<file path="src/rtl/rv_pkg.sv">
// Shared definitions for the register-file writeback path: widths, the x0
// constant, the writeback request record and the arbiter's priority state.
package rv_pkg;

    localparam int RV_DATA_W = 32;
    localparam int RV_ADDR_W = 5;

    localparam logic [RV_ADDR_W-1:0] REG_ZERO = '0;

    typedef struct packed {
        logic                 valid;
        logic [RV_ADDR_W-1:0] dest;
        logic [RV_DATA_W-1:0] data;
    } wb_req_t;

    // Encoding equals the round-robin pointer: the value is the channel granted last.
    typedef enum logic {
        PRI1 = 1'b0,
        PRI0 = 1'b1
    } arb_state_e;

endpackage

</file>
<file path="src/rtl/wb_hold_buf.sv">
// One-entry writeback holding buffer with valid/ready handshake.
// Requests targeting x0 are accepted but dropped, so they never reach the scheduler.
module wb_hold_buf
    import rv_pkg::*;
#(
    parameter int DATA_W = RV_DATA_W,
    parameter int ADDR_W = RV_ADDR_W
) (
    input  logic              clk,
    input  logic              rst,
    input  logic              flush,
    input  logic              req_valid,
    input  logic [ADDR_W-1:0] req_dest,
    input  logic [DATA_W-1:0] req_data,
    input  logic              grant,
    output logic              req_ready,
    output logic              full,
    output logic [ADDR_W-1:0] dest,
    output logic [DATA_W-1:0] data
);

    logic accept;
    logic load;

    // A buffer being drained this cycle can take a new request on the same edge.
    assign req_ready = !full || grant;
    assign accept    = req_valid && req_ready && !flush;
    assign load      = accept && (req_dest != ADDR_W'(REG_ZERO));

    // Occupancy and contents; a refill takes precedence over the drain.
    always_ff @(posedge clk or posedge rst) begin
        if (rst) begin
            full <= 1'b0;
            dest <= '0;
            data <= '0;
        end else begin
            if (flush) begin
                full <= 1'b0;
            end else if (load) begin
                full <= 1'b1;
            end else if (grant) begin
                full <= 1'b0;
            end
            if (load) begin
                dest <= req_dest;
                data <= req_data;
            end
        end
    end

endmodule

</file>
<file path="src/rtl/regfile_wb_arbiter.sv">
// Round-robin arbiter sharing the register-file write port between the ALU
// (channel 0) and load (channel 1) writeback paths, with read-after-write
// hazard flags for the two read addresses.
module regfile_wb_arbiter
    import rv_pkg::*;
#(
    parameter int DATA_W = RV_DATA_W,
    parameter int ADDR_W = RV_ADDR_W
) (
    input  logic              CLK,
    input  logic              RST,
    input  logic              Req0_Valid,
    input  logic [ADDR_W-1:0] Req0_Dest,
    input  logic [DATA_W-1:0] Req0_Data,
    output logic              Req0_Ready,
    input  logic              Req1_Valid,
    input  logic [ADDR_W-1:0] Req1_Dest,
    input  logic [DATA_W-1:0] Req1_Data,
    output logic              Req1_Ready,
    input  logic              Flush,
    input  logic [ADDR_W-1:0] Add_A,
    input  logic [ADDR_W-1:0] Add_B,
    output logic              Hazard_A,
    output logic              Hazard_B,
    output logic [ADDR_W-1:0] Add_Dest,
    output logic [DATA_W-1:0] Write_Data,
    output logic              Write_En
);

    logic              full0, full1;
    logic [ADDR_W-1:0] dest0, dest1;
    logic [DATA_W-1:0] data0, data1;
    logic              grant0, grant1;
    arb_state_e        state_q, state_d;

    wb_hold_buf #(.DATA_W(DATA_W), .ADDR_W(ADDR_W)) u_buf0 (
        .clk       (CLK),
        .rst       (RST),
        .flush     (Flush),
        .req_valid (Req0_Valid),
        .req_dest  (Req0_Dest),
        .req_data  (Req0_Data),
        .grant     (grant0),
        .req_ready (Req0_Ready),
        .full      (full0),
        .dest      (dest0),
        .data      (data0)
    );

    wb_hold_buf #(.DATA_W(DATA_W), .ADDR_W(ADDR_W)) u_buf1 (
        .clk       (CLK),
        .rst       (RST),
        .flush     (Flush),
        .req_valid (Req1_Valid),
        .req_dest  (Req1_Dest),
        .req_data  (Req1_Data),
        .grant     (grant1),
        .req_ready (Req1_Ready),
        .full      (full1),
        .dest      (dest1),
        .data      (data1)
    );

    // Round-robin pointer register; channel 0 wins the first contention.
    always_ff @(posedge CLK or posedge RST) begin
        if (RST) begin
            state_q <= PRI0;
        end else begin
            state_q <= state_d;
        end
    end

    // Grant selection and pointer update; a flush blocks grants and freezes the pointer.
    always_comb begin
        grant0  = 1'b0;
        grant1  = 1'b0;
        state_d = state_q;
        if (!Flush) begin
            if (full0 && (!full1 || state_q == PRI0)) begin
                grant0 = 1'b1;
            end else if (full1) begin
                grant1 = 1'b1;
            end
        end
        if (grant0) begin
            state_d = PRI1;
        end else if (grant1) begin
            state_d = PRI0;
        end
    end

    // Registered write port; address and data hold when idle.
    always_ff @(posedge CLK or posedge RST) begin
        if (RST) begin
            Write_En   <= 1'b0;
            Add_Dest   <= '0;
            Write_Data <= '0;
        end else if (grant0) begin
            Write_En   <= 1'b1;
            Add_Dest   <= dest0;
            Write_Data <= data0;
        end else if (grant1) begin
            Write_En   <= 1'b1;
            Add_Dest   <= dest1;
            Write_Data <= data1;
        end else begin
            Write_En   <= 1'b0;
        end
    end

    // x0 reads never stall since x0 is never written.
    assign Hazard_A = (Add_A != ADDR_W'(REG_ZERO)) &&
                      ((full0 && Add_A == dest0) ||
                       (full1 && Add_A == dest1) ||
                       (Write_En && Add_A == Add_Dest));

    assign Hazard_B = (Add_B != ADDR_W'(REG_ZERO)) &&
                      ((full0 && Add_B == dest0) ||
                       (full1 && Add_B == dest1) ||
                       (Write_En && Add_B == Add_Dest));

endmodule

</file>
<file path="config.mk">
export PLATFORM = asap7
export DESIGN_NAME = regfile_wb_arbiter
export DESIGN_NICKNAME = d
export VERILOG_FILES = /design/src/rtl/rv_pkg.sv /design/src/rtl/wb_hold_buf.sv /design/src/rtl/regfile_wb_arbiter.sv
export SDC_FILE = /design/constraint.sdc
export NUM_CORES = 1
export LEC_CHECK = 0
export CAP_MARGIN = 40
export CORE_UTILIZATION = 57
export CORNER = BC
export DETAILED_ROUTE_END_ITERATION = 8
export DONT_BUFFER_PORTS = 1
export PLACE_DENSITY = 0.79
export SLEW_MARGIN = 20
export SYNTH_ARGS = -nofsm -noshare
export SYNTH_HDL_FRONTEND = slang
export SYNTH_SLANG_ARGS = --single-unit
</file>
<file path="constraint.sdc">
# times in ps, capacitances in fF
create_clock -name CLK -period 295 [get_ports CLK]
set_input_delay 14.75 -clock CLK [delete_from_list [all_inputs] [get_ports CLK]]
set_output_delay 14.75 -clock CLK [all_outputs]
set_load 1 [all_outputs]
</file>
<file path="asap7_excerpts/config.mk">
# Excerpt of asap7/config.mk
# A value set with ?= is a default, which the design's own settings replace.
export DONT_USE_CELLS          = *x1p*_ASAP7* *xp*_ASAP7*
export DONT_USE_CELLS          += SDF* ICG*
export IO_PLACER_H             ?= M4
export IO_PLACER_V             ?= M5
export MIN_ROUTING_LAYER       ?= M2
export MIN_CLK_ROUTING_LAYER   ?= M4
export MAX_ROUTING_LAYER       ?= M7
</file>
<file path="asap7_excerpts/tech.lef">
# Excerpt of asap7/lef/asap7_tech_1x_201209.lef
LAYER M1
  TYPE ROUTING ;
  DIRECTION VERTICAL ;
  PITCH 0.036 ;
  WIDTH 0.018 ;
END M1
LAYER M2
  TYPE ROUTING ;
  DIRECTION HORIZONTAL ;
  WIDTH 0.018 ;
  PITCH 0.045 0.036 ;
END M2
LAYER M3
  TYPE ROUTING ;
  DIRECTION VERTICAL ;
  PITCH 0.036 ;
  WIDTH 0.018 ;
END M3
LAYER M4
  TYPE ROUTING ;
  DIRECTION HORIZONTAL ;
  PITCH 0.048 ;
  WIDTH 0.024 ;
END M4
LAYER M5
  TYPE ROUTING ;
  DIRECTION VERTICAL ;
  PITCH 0.048 ;
  WIDTH 0.024 ;
END M5
LAYER M6
  TYPE ROUTING ;
  DIRECTION HORIZONTAL ;
  PITCH 0.064 ;
  WIDTH 0.032 ;
END M6
LAYER M7
  TYPE ROUTING ;
  DIRECTION VERTICAL ;
  PITCH 0.064 ;
  WIDTH 0.032 ;
  TYPE ROUTING ;
  DIRECTION VERTICAL ;
END M7
# Excerpt of asap7/lef/asap7sc7p5t_28_R_1x_220121a.lef
SITE asap7sc7p5t
  CLASS CORE ;
  SIZE 0.054 BY 0.270 ;
END asap7sc7p5t
</file>
<file path="asap7_excerpts/setRC.tcl">
# Excerpt of asap7/setRC.tcl
# kohm/um and fF/um, for estimates until the routed wires are extracted.
set_layer_rc -layer M2 -resistance 4.62311E-02 -capacitance 1.84542E-01
set_layer_rc -layer M3 -resistance 3.63251E-02 -capacitance 1.53955E-01
set_layer_rc -layer M4 -resistance 2.03083E-02 -capacitance 1.89434E-01
set_layer_rc -layer M5 -resistance 1.93005E-02 -capacitance 1.71593E-01
set_layer_rc -layer M6 -resistance 1.18619E-02 -capacitance 1.76146E-01
set_layer_rc -layer M7 -resistance 1.25311E-02 -capacitance 1.47030E-01
set_wire_rc -signal -resistance 3.23151E-02 -capacitance 1.73323E-01
set_wire_rc -clock -resistance 5.13971E-02 -capacitance 1.44549E-01
</file>
<file path="asap7_excerpts/cells.lib">
/* Excerpt of the cell library that the flow read, with its values unchanged. It holds, for a
   selection of cell families, the type with the most instances after synthesis of run 1. Some cells
   of the worst setup path after synthesis of run 1 are included. Some of that path's arcs have
   their delay table, with only the index points near the path's slews and loads. Units and nominal
   conditions, the same in each file, are given once. Other cells, attributes and tables are
   omitted. */
/* asap7/lib/NLDM/asap7sc7p5t_AO_RVT_FF_nldm_211120.lib.gz */
library (asap7sc7p5t_AO_RVT_FF_nldm_211120) {
  delay_model : table_lookup;
  capacitive_load_unit (1,ff);
  leakage_power_unit : "1pW";
  time_unit : "1ps";
  voltage_unit : "1V";
  input_threshold_pct_fall : 50;
  input_threshold_pct_rise : 50;
  nom_temperature : 0;
  nom_voltage : 0.77;
  output_threshold_pct_fall : 50;
  output_threshold_pct_rise : 50;
  slew_lower_threshold_pct_fall : 10;
  slew_lower_threshold_pct_rise : 10;
  slew_upper_threshold_pct_fall : 90;
  slew_upper_threshold_pct_rise : 90;
  operating_conditions (PVT_0P77V_0C) {
    process : 1;
    temperature : 0;
    voltage : 0.77;
  }
  cell (AO21x1_ASAP7_75t_R) {
    area : 0.08748;
    leakage_power () {
      value : 82.0151;
    }
    pin (Y) {
      direction : output;
      function : "(A1 * A2) + (B)";
    }
    pin (A1) {
      direction : input;
      capacitance : 0.620008;
      rise_capacitance : 0.620008;
      fall_capacitance : 0.611597;
    }
    pin (A2) {
      direction : input;
      capacitance : 0.634173;
      rise_capacitance : 0.634173;
      fall_capacitance : 0.634001;
    }
    pin (B) {
      direction : input;
      capacitance : 0.634463;
      rise_capacitance : 0.626818;
      fall_capacitance : 0.634463;
    }
  }
}
/* asap7/lib/NLDM/asap7sc7p5t_INVBUF_RVT_FF_nldm_220122.lib.gz */
library (asap7sc7p5t_INVBUF_RVT_FF_nldm_211120) {
  lu_table_template (delay_template_7x7_x1) {
    variable_1 : input_net_transition;
    variable_2 : total_output_net_capacitance;
  }
  cell (BUFx6f_ASAP7_75t_R) {
    area : 0.1458;
    pin (Y) {
      direction : output;
      function : "A";
      timing () {
        related_pin : "A";
        timing_sense : positive_unate;
        timing_type : combinational;
        cell_fall (delay_template_7x7_x1) {
          index_1 ("10, 20");
          index_2 ("2.88, 5.76, 11.52");
          values ( \
            "13.3651, 14.9841, 17.745", \
            "16.4406, 18.0847, 20.795" \
          );
        }
      }
    }
    pin (A) {
      direction : input;
      capacitance : 1.33316;
      rise_capacitance : 1.33316;
      fall_capacitance : 1.32962;
    }
  }
  cell (INVx1_ASAP7_75t_R) {
    area : 0.04374;
    leakage_power () {
      value : 32.6162;
    }
    pin (Y) {
      direction : output;
      function : "!A";
    }
    pin (A) {
      direction : input;
      capacitance : 0.683716;
      rise_capacitance : 0.683678;
      fall_capacitance : 0.683716;
    }
  }
}
/* asap7/lib/NLDM/asap7sc7p5t_OA_RVT_FF_nldm_211120.lib.gz */
library (asap7sc7p5t_OA_RVT_FF_nldm_211120) {
  lu_table_template (delay_template_7x7_x1) {
    variable_1 : input_net_transition;
    variable_2 : total_output_net_capacitance;
  }
  cell (OA21x2_ASAP7_75t_R) {
    area : 0.10206;
    leakage_power () {
      value : 118.393;
    }
    pin (Y) {
      direction : output;
      function : "(A1 * B) + (A2 * B)";
      timing () {
        related_pin : "A2";
        timing_sense : positive_unate;
        timing_type : combinational;
        cell_rise (delay_template_7x7_x1) {
          index_1 ("5, 10");
          index_2 ("1.44, 2.88");
          values ( \
            "15.2143, 17.7537", \
            "16.5926, 19.1316" \
          );
        }
      }
    }
    pin (A1) {
      direction : input;
      capacitance : 0.618357;
      rise_capacitance : 0.61012;
      fall_capacitance : 0.618357;
    }
    pin (A2) {
      direction : input;
      capacitance : 0.64849;
      rise_capacitance : 0.64849;
      fall_capacitance : 0.648421;
    }
    pin (B) {
      direction : input;
      capacitance : 0.636321;
      rise_capacitance : 0.636321;
      fall_capacitance : 0.629252;
    }
  }
}
/* asap7/lib/NLDM/asap7sc7p5t_SIMPLE_RVT_FF_nldm_211120.lib.gz */
library (asap7sc7p5t_SIMPLE_RVT_FF_nldm_250407) {
  lu_table_template (delay_template_7x7) {
    variable_1 : input_net_transition;
    variable_2 : total_output_net_capacitance;
  }
  cell (NAND2x2_ASAP7_75t_R) {
    area : 0.1458;
    pin (Y) {
      direction : output;
      function : "(!A) + (!B)";
      timing () {
        related_pin : "A";
        timing_sense : negative_unate;
        timing_type : combinational;
        cell_rise (delay_template_7x7) {
          index_1 ("10, 20");
          index_2 ("1.44, 2.88");
          values ( \
            "9.34862, 11.3785", \
            "12.2252, 14.6549" \
          );
        }
      }
    }
    pin (A) {
      direction : input;
      capacitance : 2.09909;
      rise_capacitance : 2.09909;
      fall_capacitance : 2.03619;
    }
    pin (B) {
      direction : input;
      capacitance : 2.22176;
      rise_capacitance : 2.21795;
      fall_capacitance : 2.22176;
    }
  }
  cell (OR2x2_ASAP7_75t_R) {
    area : 0.08748;
    cell_leakage_power : 106.799;
    leakage_power () {
      value : 106.799;
    }
    pin (Y) {
      direction : output;
      function : "(A) + (B)";
    }
    pin (A) {
      direction : input;
      capacitance : 0.574119;
      rise_capacitance : 0.561511;
      fall_capacitance : 0.574119;
    }
    pin (B) {
      direction : input;
      capacitance : 0.572042;
      rise_capacitance : 0.572042;
      fall_capacitance : 0.571471;
    }
  }
}
/* asap7/lib/NLDM/asap7sc7p5t_SEQ_RVT_FF_nldm_220123.lib */
library (asap7sc7p5t_SEQ_RVT_FF_nldm_220123) {
  lu_table_template (delay_template_7x7) {
    variable_1 : input_net_transition;
    variable_2 : total_output_net_capacitance;
  }
  cell (DFFASRHQNx1_ASAP7_75t_R) {
    area : 0.37908;
    leakage_power () {
      value : 190.671;
    }
    pin (QN) {
      direction : output;
      function : "IQN";
      timing () {
        related_pin : "CLK";
        timing_sense : non_unate;
        timing_type : rising_edge;
        cell_fall (delay_template_7x7) {
          index_1 ("5, 10, 20");
          index_2 ("0.72, 1.44");
          values ( \
            "36.5224, 40.4407", \
            "38.0546, 41.9779", \
            "40.8568, 44.7739" \
          );
        }
      }
    }
    pin (CLK) {
      direction : input;
      capacitance : 0.503152;
      rise_capacitance : 0.503152;
      fall_capacitance : 0.502958;
    }
    pin (D) {
      direction : input;
      capacitance : 0.623429;
      rise_capacitance : 0.623429;
      fall_capacitance : 0.620511;
    }
    pin (RESETN) {
      direction : input;
      capacitance : 0.802909;
      rise_capacitance : 0.802909;
      fall_capacitance : 0.800303;
    }
    pin (SETN) {
      direction : input;
      capacitance : 1.16446;
      rise_capacitance : 1.16211;
      fall_capacitance : 1.16446;
    }
    ff (IQN,IQNN) {
      clear : "!SETN";
      clocked_on : "CLK";
      next_state : "!D";
      preset : "!RESETN";
    }
  }
}
</file>
Word level (Yosys, flattened, before mapping)
Cells that the tools add are included.
{"block": "word_totals", "register_bits": 115, "in_bits": 89, "elab_cells": 67}
{"block": "classes", "eq_ne": 6, "muxes": 19, "n_reduce_logical": 32}
{"cell": "32-bit 2-to-1 mux", "n": 2}
{"cell": "5-bit equality test", "n": 6}
{"cell": "5-bit nonzero test", "n": 4}
{"cell": "1-bit logical AND", "n": 15}
{"cell": "1-bit 2-to-1 mux", "n": 15}
{"cell": "5-bit 2-to-1 mux", "n": 2}
{"cell": "1-bit logical OR", "n": 7}
{"cell": "3-bit nonzero test", "n": 2}
{"cell": "1-bit zero test", "n": 3}
{"cell": "2-bit nonzero test", "n": 1}

Longest topological paths before layout
Gate-level depths: netlist of run 1.
{"block": "depth", "word_depth": 11, "mapped_depth": 7}

Cells and area by module
From an unflattened synthesis of run 1, not the netlist that was laid out.
{"block": "hier_totals", "hier_cells": 644, "hier_area_um2": 93.341}
{"module": "wb_hold_buf", "n_inst": 2, "cells_each": 184, "area_each_um2": 28.023}
{"module": "regfile_wb_arbiter", "n_inst": 1, "cells_each": 276, "area_each_um2": 37.296}

Worst setup path before layout of run 1
No wires, ideal clock.
{"block": "synth_path", "path_kind": "register to register", "startpoint": "reg u_buf0.full", "endpoint": "reg u_buf0.data[10]", "arrival_time_ps": 158.1, "path_slack_ps": 122.3, "path_stages_with_launch": 8, "path_buffers": 3, "synth_period_minus_slack_ps": 172.7, "cell_sequence": "DFFASRHQNx1 > BUFx6f > OR2x2 > OA211x2 > NAND2x2 > BUFx6f > BUFx12f > OA21x2"}
{"block": "synth_via", "elab_chain_len": 7, "elab_cells_between_ends": 8, "cone_classes": "2 x mux; 6 x reduce/logical"}
{"element": "start: declaration", "line_no": "wb_hold_buf.sv:17", "text": "output logic full,"}
{"element": "start signal: assignment", "line_no": "wb_hold_buf.sv:33", "text": "full <= 1'b0;"}
{"element": "start signal: assignment", "line_no": "wb_hold_buf.sv:38", "text": "full <= 1'b0;"}
{"element": "start signal: assignment", "line_no": "wb_hold_buf.sv:40", "text": "full <= 1'b1;"}
{"element": "1-bit logical AND", "line_no": "regfile_wb_arbiter.sv:79", "text": "if (full0 && (!full1 || state_q == PRI0)) begin"}
{"element": "1-bit 2-to-1 mux", "line_no": "regfile_wb_arbiter.sv:79"}
{"element": "1-bit 2-to-1 mux", "line_no": "regfile_wb_arbiter.sv:78", "text": "if (!Flush) begin"}
{"element": "1-bit logical OR (*)", "line_no": "wb_hold_buf.sv:26", "text": "assign req_ready = !full || grant;"}
{"element": "1-bit logical AND (*) (2 in series)", "line_no": "wb_hold_buf.sv:27", "text": "assign accept = req_valid && req_ready && !flush;"}
{"element": "1-bit logical AND (*)", "line_no": "wb_hold_buf.sv:28", "text": "assign load = accept && (req_dest != ADDR_W'(REG_ZERO));"}
{"element": "end signal: assignment", "line_no": "wb_hold_buf.sv:46", "text": "data <= req_data;"}
{"element": "end: declaration", "line_no": "wb_hold_buf.sv:19", "text": "output logic [DATA_W-1:0] data"}
Mark *: on every way between the ends. The rest lies on a longest branch, timed or not.
A chain may end at the register's enable or synchronous reset.

Worst setup path after layout of run 1
{"block": "layout_path", "startpoint": "reg u_buf0.full", "endpoint": "out Req0_Ready"}
{"block": "layout_via", "elab_chain_len": 4, "elab_cells_between_ends": 5, "cone_classes": "2 x mux; 3 x reduce/logical"}
{"element": "1-bit logical AND", "line_no": "regfile_wb_arbiter.sv:79"}
{"element": "1-bit 2-to-1 mux", "line_no": "regfile_wb_arbiter.sv:79"}
{"element": "1-bit 2-to-1 mux", "line_no": "regfile_wb_arbiter.sv:78"}
{"element": "1-bit logical OR (*)", "line_no": "wb_hold_buf.sv:26"}
{"element": "end: declaration", "line_no": "regfile_wb_arbiter.sv:15", "text": "output logic Req0_Ready,"}
Marked as above.

Use of the excerpt's cells after synthesis of run 1
{"cell_type": "INVx1", "n": 118, "area_um2": 5.161}
{"cell_type": "DFFASRHQNx1", "n": 115, "area_um2": 43.594}
{"cell_type": "AO21x1", "n": 76, "area_um2": 6.648}
{"cell_type": "OA21x2", "n": 74, "area_um2": 7.552}
{"cell_type": "OR2x2", "n": 39, "area_um2": 3.412}
{"cell_type": "BUFx6f", "n": 7, "area_um2": 1.021}
{"cell_type": "NAND2x2", "n": 1, "area_um2": 0.146}
{"cell_type": "other types (25)", "n": 174, "area_um2": 22.191}
{"cell_type": "all cells", "n": 604, "area_um2": 89.725}

Worst setup path after synthesis of run 1, arc by arc
No wires, ideal clock.
{"block": "synth_launch", "path_kind": "register to register", "launch_clock_arrival_ps": 0.0}
{"cell_type": "DFFASRHQNx1", "arc": "CLK -> QN", "edge_in_out": "rise -> fall", "input_transition_ps": 0.0, "fanout": 1, "output_load_fF": 1.33, "cell_delay_ps": 38.3, "t_out_ps": 38.3}
{"cell_type": "BUFx6f", "arc": "A -> Y", "edge_in_out": "fall -> fall", "input_transition_ps": 18.3, "fanout": 7, "output_load_fF": 6.44, "cell_delay_ps": 17.9, "t_out_ps": 56.2}
{"cell_type": "OR2x2", "arc": "A -> Y", "edge_in_out": "fall -> fall", "input_transition_ps": 9.2, "fanout": 2, "output_load_fF": 1.22, "cell_delay_ps": 17.2, "t_out_ps": 73.4}
{"cell_type": "OA211x2", "arc": "A2 -> Y", "edge_in_out": "fall -> fall", "input_transition_ps": 7.4, "fanout": 2, "output_load_fF": 3.37, "cell_delay_ps": 26.5, "t_out_ps": 99.9}
{"cell_type": "NAND2x2", "arc": "A -> Y", "edge_in_out": "fall -> rise", "input_transition_ps": 16.1, "fanout": 2, "output_load_fF": 1.91, "cell_delay_ps": 11.8, "t_out_ps": 111.7}
{"cell_type": "BUFx6f", "arc": "A -> Y", "edge_in_out": "rise -> rise", "input_transition_ps": 13.0, "fanout": 10, "output_load_fF": 10.18, "cell_delay_ps": 17.4, "t_out_ps": 129.2}
{"cell_type": "BUFx12f", "arc": "A -> Y", "edge_in_out": "rise -> rise", "input_transition_ps": 13.7, "fanout": 10, "output_load_fF": 6.48, "cell_delay_ps": 14.4, "t_out_ps": 143.6}
{"cell_type": "OA21x2", "arc": "A2 -> Y", "edge_in_out": "rise -> rise", "input_transition_ps": 7.6, "fanout": 1, "output_load_fF": 0.62, "cell_delay_ps": 14.5, "t_out_ps": 158.1}
{"block": "synth_path_end", "arrival_time_ps": 158.1, "required_ps": 280.4, "path_slack_ps": 122.3}

==> results of run 1 <==
-- where the power goes --
part,internal (mW),leakage (nW),switching (mW)
combinational,0.336,43.0,0.263
sequential,0.659,13.8,0.0739
clock,0.488,4.93,0.241
total,1.48,61.8,0.578
-- cell usage in the layout, fill, tap and decap left out, drive strengths merged --
cell type  synthesis  layout
AND3               3       3
OR2               39      39
AO22               2       2
OAI21              3       3
NAND2              6       6
NOR2               2       2
OR5                4       4
AND5               1       1
AOI22              1       1
TIEHI              1     115
INV              118     119
BUF               45     390
AOI21              2       2
XNOR2              1       1
OR3                3       3
AO21              76      76
OA22               1       1
AO32               2       2
DFFASRHQN        115     115
AOI211            37      37
OA211             39      39
AND4               6       6
XOR2              22      22
OA222              1       1
OA21              74      74
-- cell type report --
cell class                      instances  share of cell area (%)
Multi-Input combinational cell        325                    29.2
Inverter                              118                    4.14
Clock inverter                          1                  0.0584
Tie cell                              115                    4.03
Tap cell                               92                    2.15
Timing Repair Buffer                  359                    21.3
Clock buffer                           31                    4.27
Sequential cell                       115                    34.9
-- Yosys cell counts (4+ instances only) --
cell           n
AND4x1         5
INVx1        118
BUFx3         11
OA21x2        74
OR2x2         39
OR5x1          4
NAND2x1        5
AOI211x1      37
DFFASRHQNx1  115
XOR2x2        22
OA211x2       39
BUFx4f         4
BUFx2         21
BUFx6f         7
AO21x1        76
-- worst max-delay path by stage --
stage / start / endpoint / slack, ps / cells past startpoint
final: u_buf0.full / Req0_Ready / 37 / 4
after global routing: u_buf0.full / Req0_Ready / 28 / 4
after CTS: u_buf0.full / Req0_Ready / 37 / 4
after detailed placement: u_buf0.full / Write_Data[28] / 82 / 5
after global placement: u_buf0.full / Write_Data[24] / 87 / 5
after floorplan: u_buf0.full / u_buf0.data[10] / 122 / 7
-- timing repair --
item	4_1_cts	5_1_grt
endpoints found under the hold margin	114	74
hold buffers	164	180
endpoints found under the setup margin	0	0
-- tightest hold or removal path, delay by kind of cell --
| family | cells | cell delay (ps) |
|---|---|---|
| buf+inv | 5 | 69 |
-- logic make-up after synthesis --
group / count (synthesis) / share of synthesized area [%]
AO/OA/AOI/OAI: 238 / 29.8
buffers and inverters: 163 / 10.8
flip-flops: 115 / 48.6
AND/OR/NAND/NOR: 64 / 6.65
XOR/XNOR: 23 / 4.11
other: 1 / 0.0487
-- sequential cells by signal, indices dropped and copies added, names as in the netlist --
| register | cells |
|---|---|
| u_buf1.full | 1 |
| u_buf0.data | 32 |
| Add_Dest | 5 |
| u_buf0.dest | 5 |
| u_buf1.dest | 5 |
| u_buf0.full | 1 |
| Write_Data | 32 |
| u_buf1.data | 32 |
| state_q | 1 |
| Write_En | 1 |
-- per-layer routing --
| metal | global-route usage [%] | up-vias | routed length (um) |
|---|---|---|---|
| M1 | - | 2796 | - |
| M4 | 4.68 | 115 | 290 |
| M2 | 24.5 | 4115 | 718 |
| M6 | 0 | 0 | 0 |
| M5 | 3.50 | 0 | 88 |
| M7 | 0 | - | 0 |
| M3 | 26.2 | 698 | 1330 |
-- stage by stage --
step           cell area [um2]  total power, mW  hold WS, ps  setup WS [ps]  std cells
2_1_floorplan             94.7             1.13         18.5            122        718
4_1_cts                    112             1.97        -22.8           36.9        976
3_3_place_gp              94.4             1.15         18.7           86.9        780
3_5_place_dp              94.4             1.16         19.0           82.2        780
5_1_grt                    125             2.11       -0.707           28.4       1156
6_report                   125             2.06        0.241           37.0       1156
==> flow_summary.yaml, run 1 <==
setup_path:
  cp.arrival_ps: 243
  max_stage_delay_ps: 62
  cp_max_fo: 29
  crit_slowest_cell: "DFFASRHQNx1"
  r2r_start: "u_buf0.full"
  worstSetupPathType: "flop to output port"
  cp_cell_sequence: "NOR2x2, OAI21x1, BUFx3, NAND2x1"
  cp_num_buf_inv: 1
  r2r_slack_ps: 51
  end_kind: "output port"
  reg2regPathDepth: 6
  regToRegEndpoint: "u_buf0.data[26]"
  cp_top_family: "flip-flops"
  start_kind: "flop"
  cp_data_required_time_ps: 280
global_route:
  grt_pass1_wl_um: 3250
  first_global_vias: 6473
  grt_max_degree: 66
  overflow: 0
  grt_use_total_pct: 12.1
synthesis:
  synth_cells: 604
  synth_area_leaders: "DFFASRHQNx1, OA21x2, AO21x1"
  synth-main-ff-cell: "DFFASRHQNx1"
  synth_top_area_cell: "DFFASRHQNx1"
  syn-cell-area_um2: 89.7
  ys_seq_area_share_pct: 48.6
  yosys_warnings: 1
  ys_types: 32
  synthArstFlopShare_pct: 100
  avgSynthCellArea_um2: 0.149
  synth_seq_cells: 115
  synth_top_cell_area_share_pct: 48.6
final_layout:
  final_core_util_pct: 80.6
  multi_input_area_um2: 36.4
  n_antenna_cell: 0
  syn_to_final_growth_pct: 39.2
  drive_above_1_share_pct: 53.9
  seqCellArea_um2: 43.6
  fill_cells: 574
  nNetsFinal: 1140
placement:
  place_congestion: 0.554
  dp.final_hpwl_um: 1300
  io_buffers: 0
clock_network:
  cts-buffers-inserted: 17
  cts_setup_buffers: 0
  clock-sinks: 115
  cts_htree_levels: 4
  cts_tree: "built"
  clk_pin_slew_ps: 11
  cts_buffer_depth: 2
  post_cts_resized: 0
  insertion_delay_ps: 63
  cts_root_buf: "BUFx4"
sta:
  tns_ps: 0
  fmax_mhz: 3880
  period_needed_ps: 258
  worst_slew_pin_slew_ps: 115
  setup_viol: 0
  rsz0062_at_grt: "false"
  finalMaxSlewViolations: 0
  finalHoldViolCount: 0
  slew_headroom_pct: 63.9
  post-route-period-util_pct: 87.5
  finClkSkew_ps: 5.71
floorplanning:
  fp-row-count: 46
  die_h_um: 14.5
  ios: 131
  die-area_um2: 212
  core_um2: 155
  dieWidth_um: 14.5
  initial_utilization_pct: 57.9
detailed_routing:
  wl_per_cell_um: 2.10
  vias: 7724
  vias_per_cell: 6.68
  ant_nets: 0
  wl_um: 2430
  drc_errors: 0
  drt_iter0_drc: 211
  drt_pre_antenna_iters: 4
job:
  cap_viol_max_count: 0
worst_hold_path:
  hp-class: "input port to async pin"
power_and_ir_drop:
  power_density_nw_per_um2: 16500
  ir_worst_vdd_v: 0.00453
  p_leak_nw: 61.8
run_status:
  status: "completed"
Power figures use the tool's default switching activity.
==> run 2: changes to the inputs <==
CORE_UTILIZATION = 59   (was 57)
CTS_BUF_LIST = BUFx4_ASAP7_75t_R   (was default)
PLACE_DENSITY = 0.81   (was 0.79)
==> flow_summary.yaml, run 2 (same netlist as run 1, synthesis figures left out) <==
global_route:
  grt_use_total_pct: 11.6
  first_global_vias: 6390
  grt_pass1_wl_um: 3070
  grt_max_degree: 57
  overflow: 0
detailed_routing:
  ant_nets: 0
  drt_iter0_drc: 194
  drc_errors: 0
  wl_m3_um: 1180
  top_layer: "M5"
  wl_um: 2240
  drt_pre_antenna_iters: 6
  vias: 7516
  vias_per_cell: 6.75
  wl_per_cell_um: 2.01
  wl_m2_um: 664
  m4_length_um: 276
setup_path:
  cp_num_buf_inv: 1
  max_stage_delay_ps: 64
  cp_cell_sequence: "NOR2x2, OAI21x1, BUFx6f, NAND2x1"
  start_kind: "flop"
  cp.arrival_ps: 236
  cp_data_required_time_ps: 280
  cp_top_family: "simple AND/OR/NAND/NOR gates"
  worstSetupPathType: "flop to output port"
  cp_max_fo: 39
  end_kind: "output port"
  crit_slowest_cell: "DFFASRHQNx1"
clock_network:
  cts_tree: "built"
  cts-buffers-inserted: 17
  insertion_delay_ps: 53
  cts_buffer_depth: 2
  cts_root_buf: "BUFx4"
  clk_pin_slew_ps: 15
  cts_htree_levels: 4
  clock-sinks: 115
  cts_setup_buffers: 0
floorplanning:
  die_h_um: 14.3
  ios: 131
  fp-row-count: 45
  core_um2: 149
  dieWidth_um: 14.3
  initial_utilization_pct: 60.2
  die-area_um2: 205
sta:
  finalHoldViolCount: 0
  worst_slew_pin_slew_ps: 134
  finClkSkew_ps: 3.49
  rsz0062_at_grt: "false"
  period_needed_ps: 251
  setup_viol: 0
  layout_setup_ws_ps: 44.1
  hold_slack_ps: 9.05
  fmax_mhz: 3990
  slew_headroom_pct: 58.1
  tns_ps: 0
  post-route-period-util_pct: 85.0
  finalMaxSlewViolations: 0
placement:
  place_congestion: 0.558
  place_ws_ps: 72.8
  placed_area_um2: 94.3
  io_buffers: 0
  place_inst: 777
  dp.final_hpwl_um: 1280
final_layout:
  biggestRegsByFlops: "Write_Data x32, u_buf0.data x32, u_buf1.data x32"
  fin_cells: 1114
  design_area_um2: 119
  n_antenna_cell: 0
  final_core_util_pct: 80.1
  final_cell_mix: "BUFx2, INVx1, DFFASRHQNx1, TIEHIx1, AO21x1"
  seqCellArea_um2: 43.6
  final_common_cell: "BUFx2"
  nNetsFinal: 1104
  syn_to_final_growth_pct: 32.9
  drive_above_1_share_pct: 52.1
  multi_input_area_um2: 36.4
  fill_cells: 579
power_and_ir_drop:
  power_density_nw_per_um2: 13900
  p_leak_nw: 56.7
  seqPwrFrac_pct: 43.8
  switching_power_mw: 0.535
  switching_share_pct: 32.2
  p_int_mw: 1.13
  p_clk_share_pct: 22.1
  power_frac_comb_pct: 34.0
  p_total_mw: 1.66
  ir_worst_vdd_v: 0.00449
worst_hold_path:
  hp-class: "input port to flop"
run_status:
  status: "completed"
job:
  cap_viol_max_count: 0
## run 2: cell count changes in the layout (fill, tap and decap cells not counted), sizes merged
cell / delta
BUF: -49
INV: +9
## run 2: repair_timing
item,in CTS,in global routing
endpoints found under the hold margin,123,73
hold buffers,163,146
gates resized for setup,0,0
## run 2: area by class of cell
type / instances / share of cell area (%)
Tie cell: 115 / 4.22
Clock buffer: 18 / 1.54
Timing Repair Buffer: 323 / 20.1
Inverter: 118 / 4.34
Multi-Input combinational cell: 325 / 30.6
Sequential cell: 115 / 36.6
Clock inverter: 10 / 0.514
Tap cell: 90 / 2.20
## run 2: power by group through the flow
stage | Sequential (mW) | Combinational (mW) | Clock, mW
finish | 0.728 | 0.565 | 0.367
global route | 0.733 | 0.587 | 0.384
CTS | 0.726 | 0.508 | 0.366
detailed placement | 0.738 | 0.419 | 0
global placement | 0.735 | 0.411 | 0
floorplan | 0.728 | 0.399 | 0
## run 2: final timing paths
kind | startpoint | slack, ps | end | cells past startpoint
min | Flush | 9 | state_q | 5
max | u_buf0.full | 44 | Req0_Ready | 4
min in group asynchronous | RST | 14 | state_q | 6
max in group asynchronous | RST | 220 | Add_Dest[0] | 6
max reg2reg | state_q | 51 | u_buf0.data[13] | 7
min reg2reg | state_q | 44 | state_q | 1
## run 2: worst reg2reg max path, delay by kind of cell, from the launching register on
family | cells | stage delay (ps)
AOI/OAI and AO/OA | 3 | 78
buffers and inverters | 4 | 100
DFF | 1 | 52
## run 2: routing by layer
layer,vias to the layer above,track usage [%]
M7,-,0
M6,0,0
M5,0,5.12
M4,116,4.61
M3,650,23.9
M2,4030,23.5
M1,2720,-
==> run 3: changes to the inputs <==
CORE_UTILIZATION = 55   (was 59)
PLACE_DENSITY = 0.77   (was 0.81)
==> flow_summary.yaml, run 3 (same netlist as run 1, synthesis figures left out) <==
setup_path:
  cp_data_required_time_ps: 280
  end_kind: "output port"
  cp_top_family: "simple AND/OR/NAND/NOR gates"
  cp.arrival_ps: 245
  crit_slowest_cell: "DFFASRHQNx1"
  cp_max_fo: 39
  worstSetupPathType: "flop to output port"
  cp_cell_sequence: "NOR2x2, OAI21x1, BUFx3, NAND2x1"
  start_kind: "flop"
  cp_num_buf_inv: 1
  max_stage_delay_ps: 63
global_route:
  overflow: 0
  first_global_vias: 6401
  grt_use_total_pct: 11.6
  grt_max_degree: 51
  grt_pass1_wl_um: 3170
final_layout:
  n_antenna_cell: 0
  final_cell_mix: "BUFx2, INVx1, DFFASRHQNx1, TIEHIx1, AO21x1"
  biggestRegsByFlops: "Write_Data x32, u_buf0.data x32, u_buf1.data x32"
  nNetsFinal: 1103
  final_core_util_pct: 73.9
  fill_cells: 680
  final_common_cell: "BUFx2"
  fin_cells: 1120
  drive_above_1_share_pct: 52.1
  syn_to_final_growth_pct: 33.3
detailed_routing:
  vias_per_cell: 6.68
  m4_length_um: 300
  drc_errors: 0
  wl_um: 2310
  drt_pre_antenna_iters: 4
  wl_m2_um: 690
  wl_m3_um: 1240
  wl_per_cell_um: 2.06
  vias: 7486
  drt_iter0_drc: 182
  ant_nets: 0
sta:
  tns_ps: 0
  rsz0062_at_grt: "false"
  period_needed_ps: 260
  fmax_mhz: 3850
  hold_slack_ps: 3.66
  setup_viol: 0
  slew_headroom_pct: 58.7
  post-route-period-util_pct: 88.0
  finalHoldViolCount: 0
  finalMaxSlewViolations: 0
  finClkSkew_ps: 3.40
  worst_slew_pin_slew_ps: 132
clock_network:
  clock-sinks: 115
  cts_setup_buffers: 0
  clk_pin_slew_ps: 16
  cts_buffer_depth: 2
  cts-buffers-inserted: 17
  insertion_delay_ps: 54
  cts_htree_levels: 4
  cts_tree: "built"
  cts_root_buf: "BUFx4"
job:
  cap_viol_max_count: 0
worst_hold_path:
  hp-class: "input port to flop"
run_status:
  status: "completed"
placement:
  io_buffers: 0
  place_congestion: 0.573
  dp.final_hpwl_um: 1310
  place_inst: 781
floorplanning:
  core_um2: 162
  die_h_um: 14.8
  fp-row-count: 47
  initial_utilization_pct: 55.5
  dieWidth_um: 14.8
  ios: 131
  die-area_um2: 218
power_and_ir_drop:
  p_total_mw: 1.69
  power_density_nw_per_um2: 14200
  p_leak_nw: 56.8
  ir_worst_vdd_v: 0.00444
==> run 3: changes by cell type in the layout (fill, tap and decap cells not counted) <==
cell	before	now
INVx4	1	0
BUFx2	309	308
BUFx4	18	21
INVx3	0	1
==> run 3: tightest hold or removal path: cells and delay by family <==
family / cells / cell delay, ps
buf+inv: 1 / 22
simple gates: 2 / 22
compound gates: 1 / 8
==> run 3: cell type report <==
type	count	area (um2)	share of cell area, %
clock buffers	21	2.14	1.79
clock inverters	10	0.598	0.500
inverters	118	5.18	4.33
multi-input cells	325	36.4	30.5
flip-flops and latches	115	43.6	36.5
well taps	94	2.74	2.29
tie cells	115	5.03	4.21
repair buffers	322	23.9	19.9
==> run 3: routing by layer <==
metal	up-vias	GRT usage (%)	share of wire, %
M1	2721	-	-
M2	3995	24.4	30
M3	668	24.8	54
M4	102	4.15	13
M5	0	3.19	3.5
M6	0	0	0
M7	-	0	0
==> run 3: power breakdown <==
group	switching, mW	total, mW	internal (mW)
Clock	0.222	0.401	0.179
Combinational	0.251	0.566	0.314
Sequential	0.0717	0.728	0.656
==> run 3: what timing repair did <==
| action | in CTS | in global routing |
|---|---|---|
| gates resized for setup | 0 | 0 |
| hold buffers | 164 | 144 |
| endpoints found under the hold margin | 121 | 71 |
| setup endpoints to repair | 0 | 0 |
==> run 3: through the flow <==
step / instance area, um2 / setup WS, ps
after floorplan: 94.7 / 122
after global placement: 94.4 / 84.5
after detailed placement: 94.4 / 78.7
after CTS: 109 / 38.4
after global routing: 120 / 25.0
final: 120 / 35.4
==> run 3: worst paths after layout <==
check	start	slack [ps]	depth (start not counted)	to
max	u_buf0.full	35	4	Req0_Ready
min	Req1_Valid	4	4	u_buf1.full
max reg2reg	state_q	59	6	u_buf0.data[10]
min reg2reg	state_q	43	1	state_q
max in group asynchronous	RST	228	5	u_buf0.data[30]
min in group asynchronous	RST	8	5	state_q
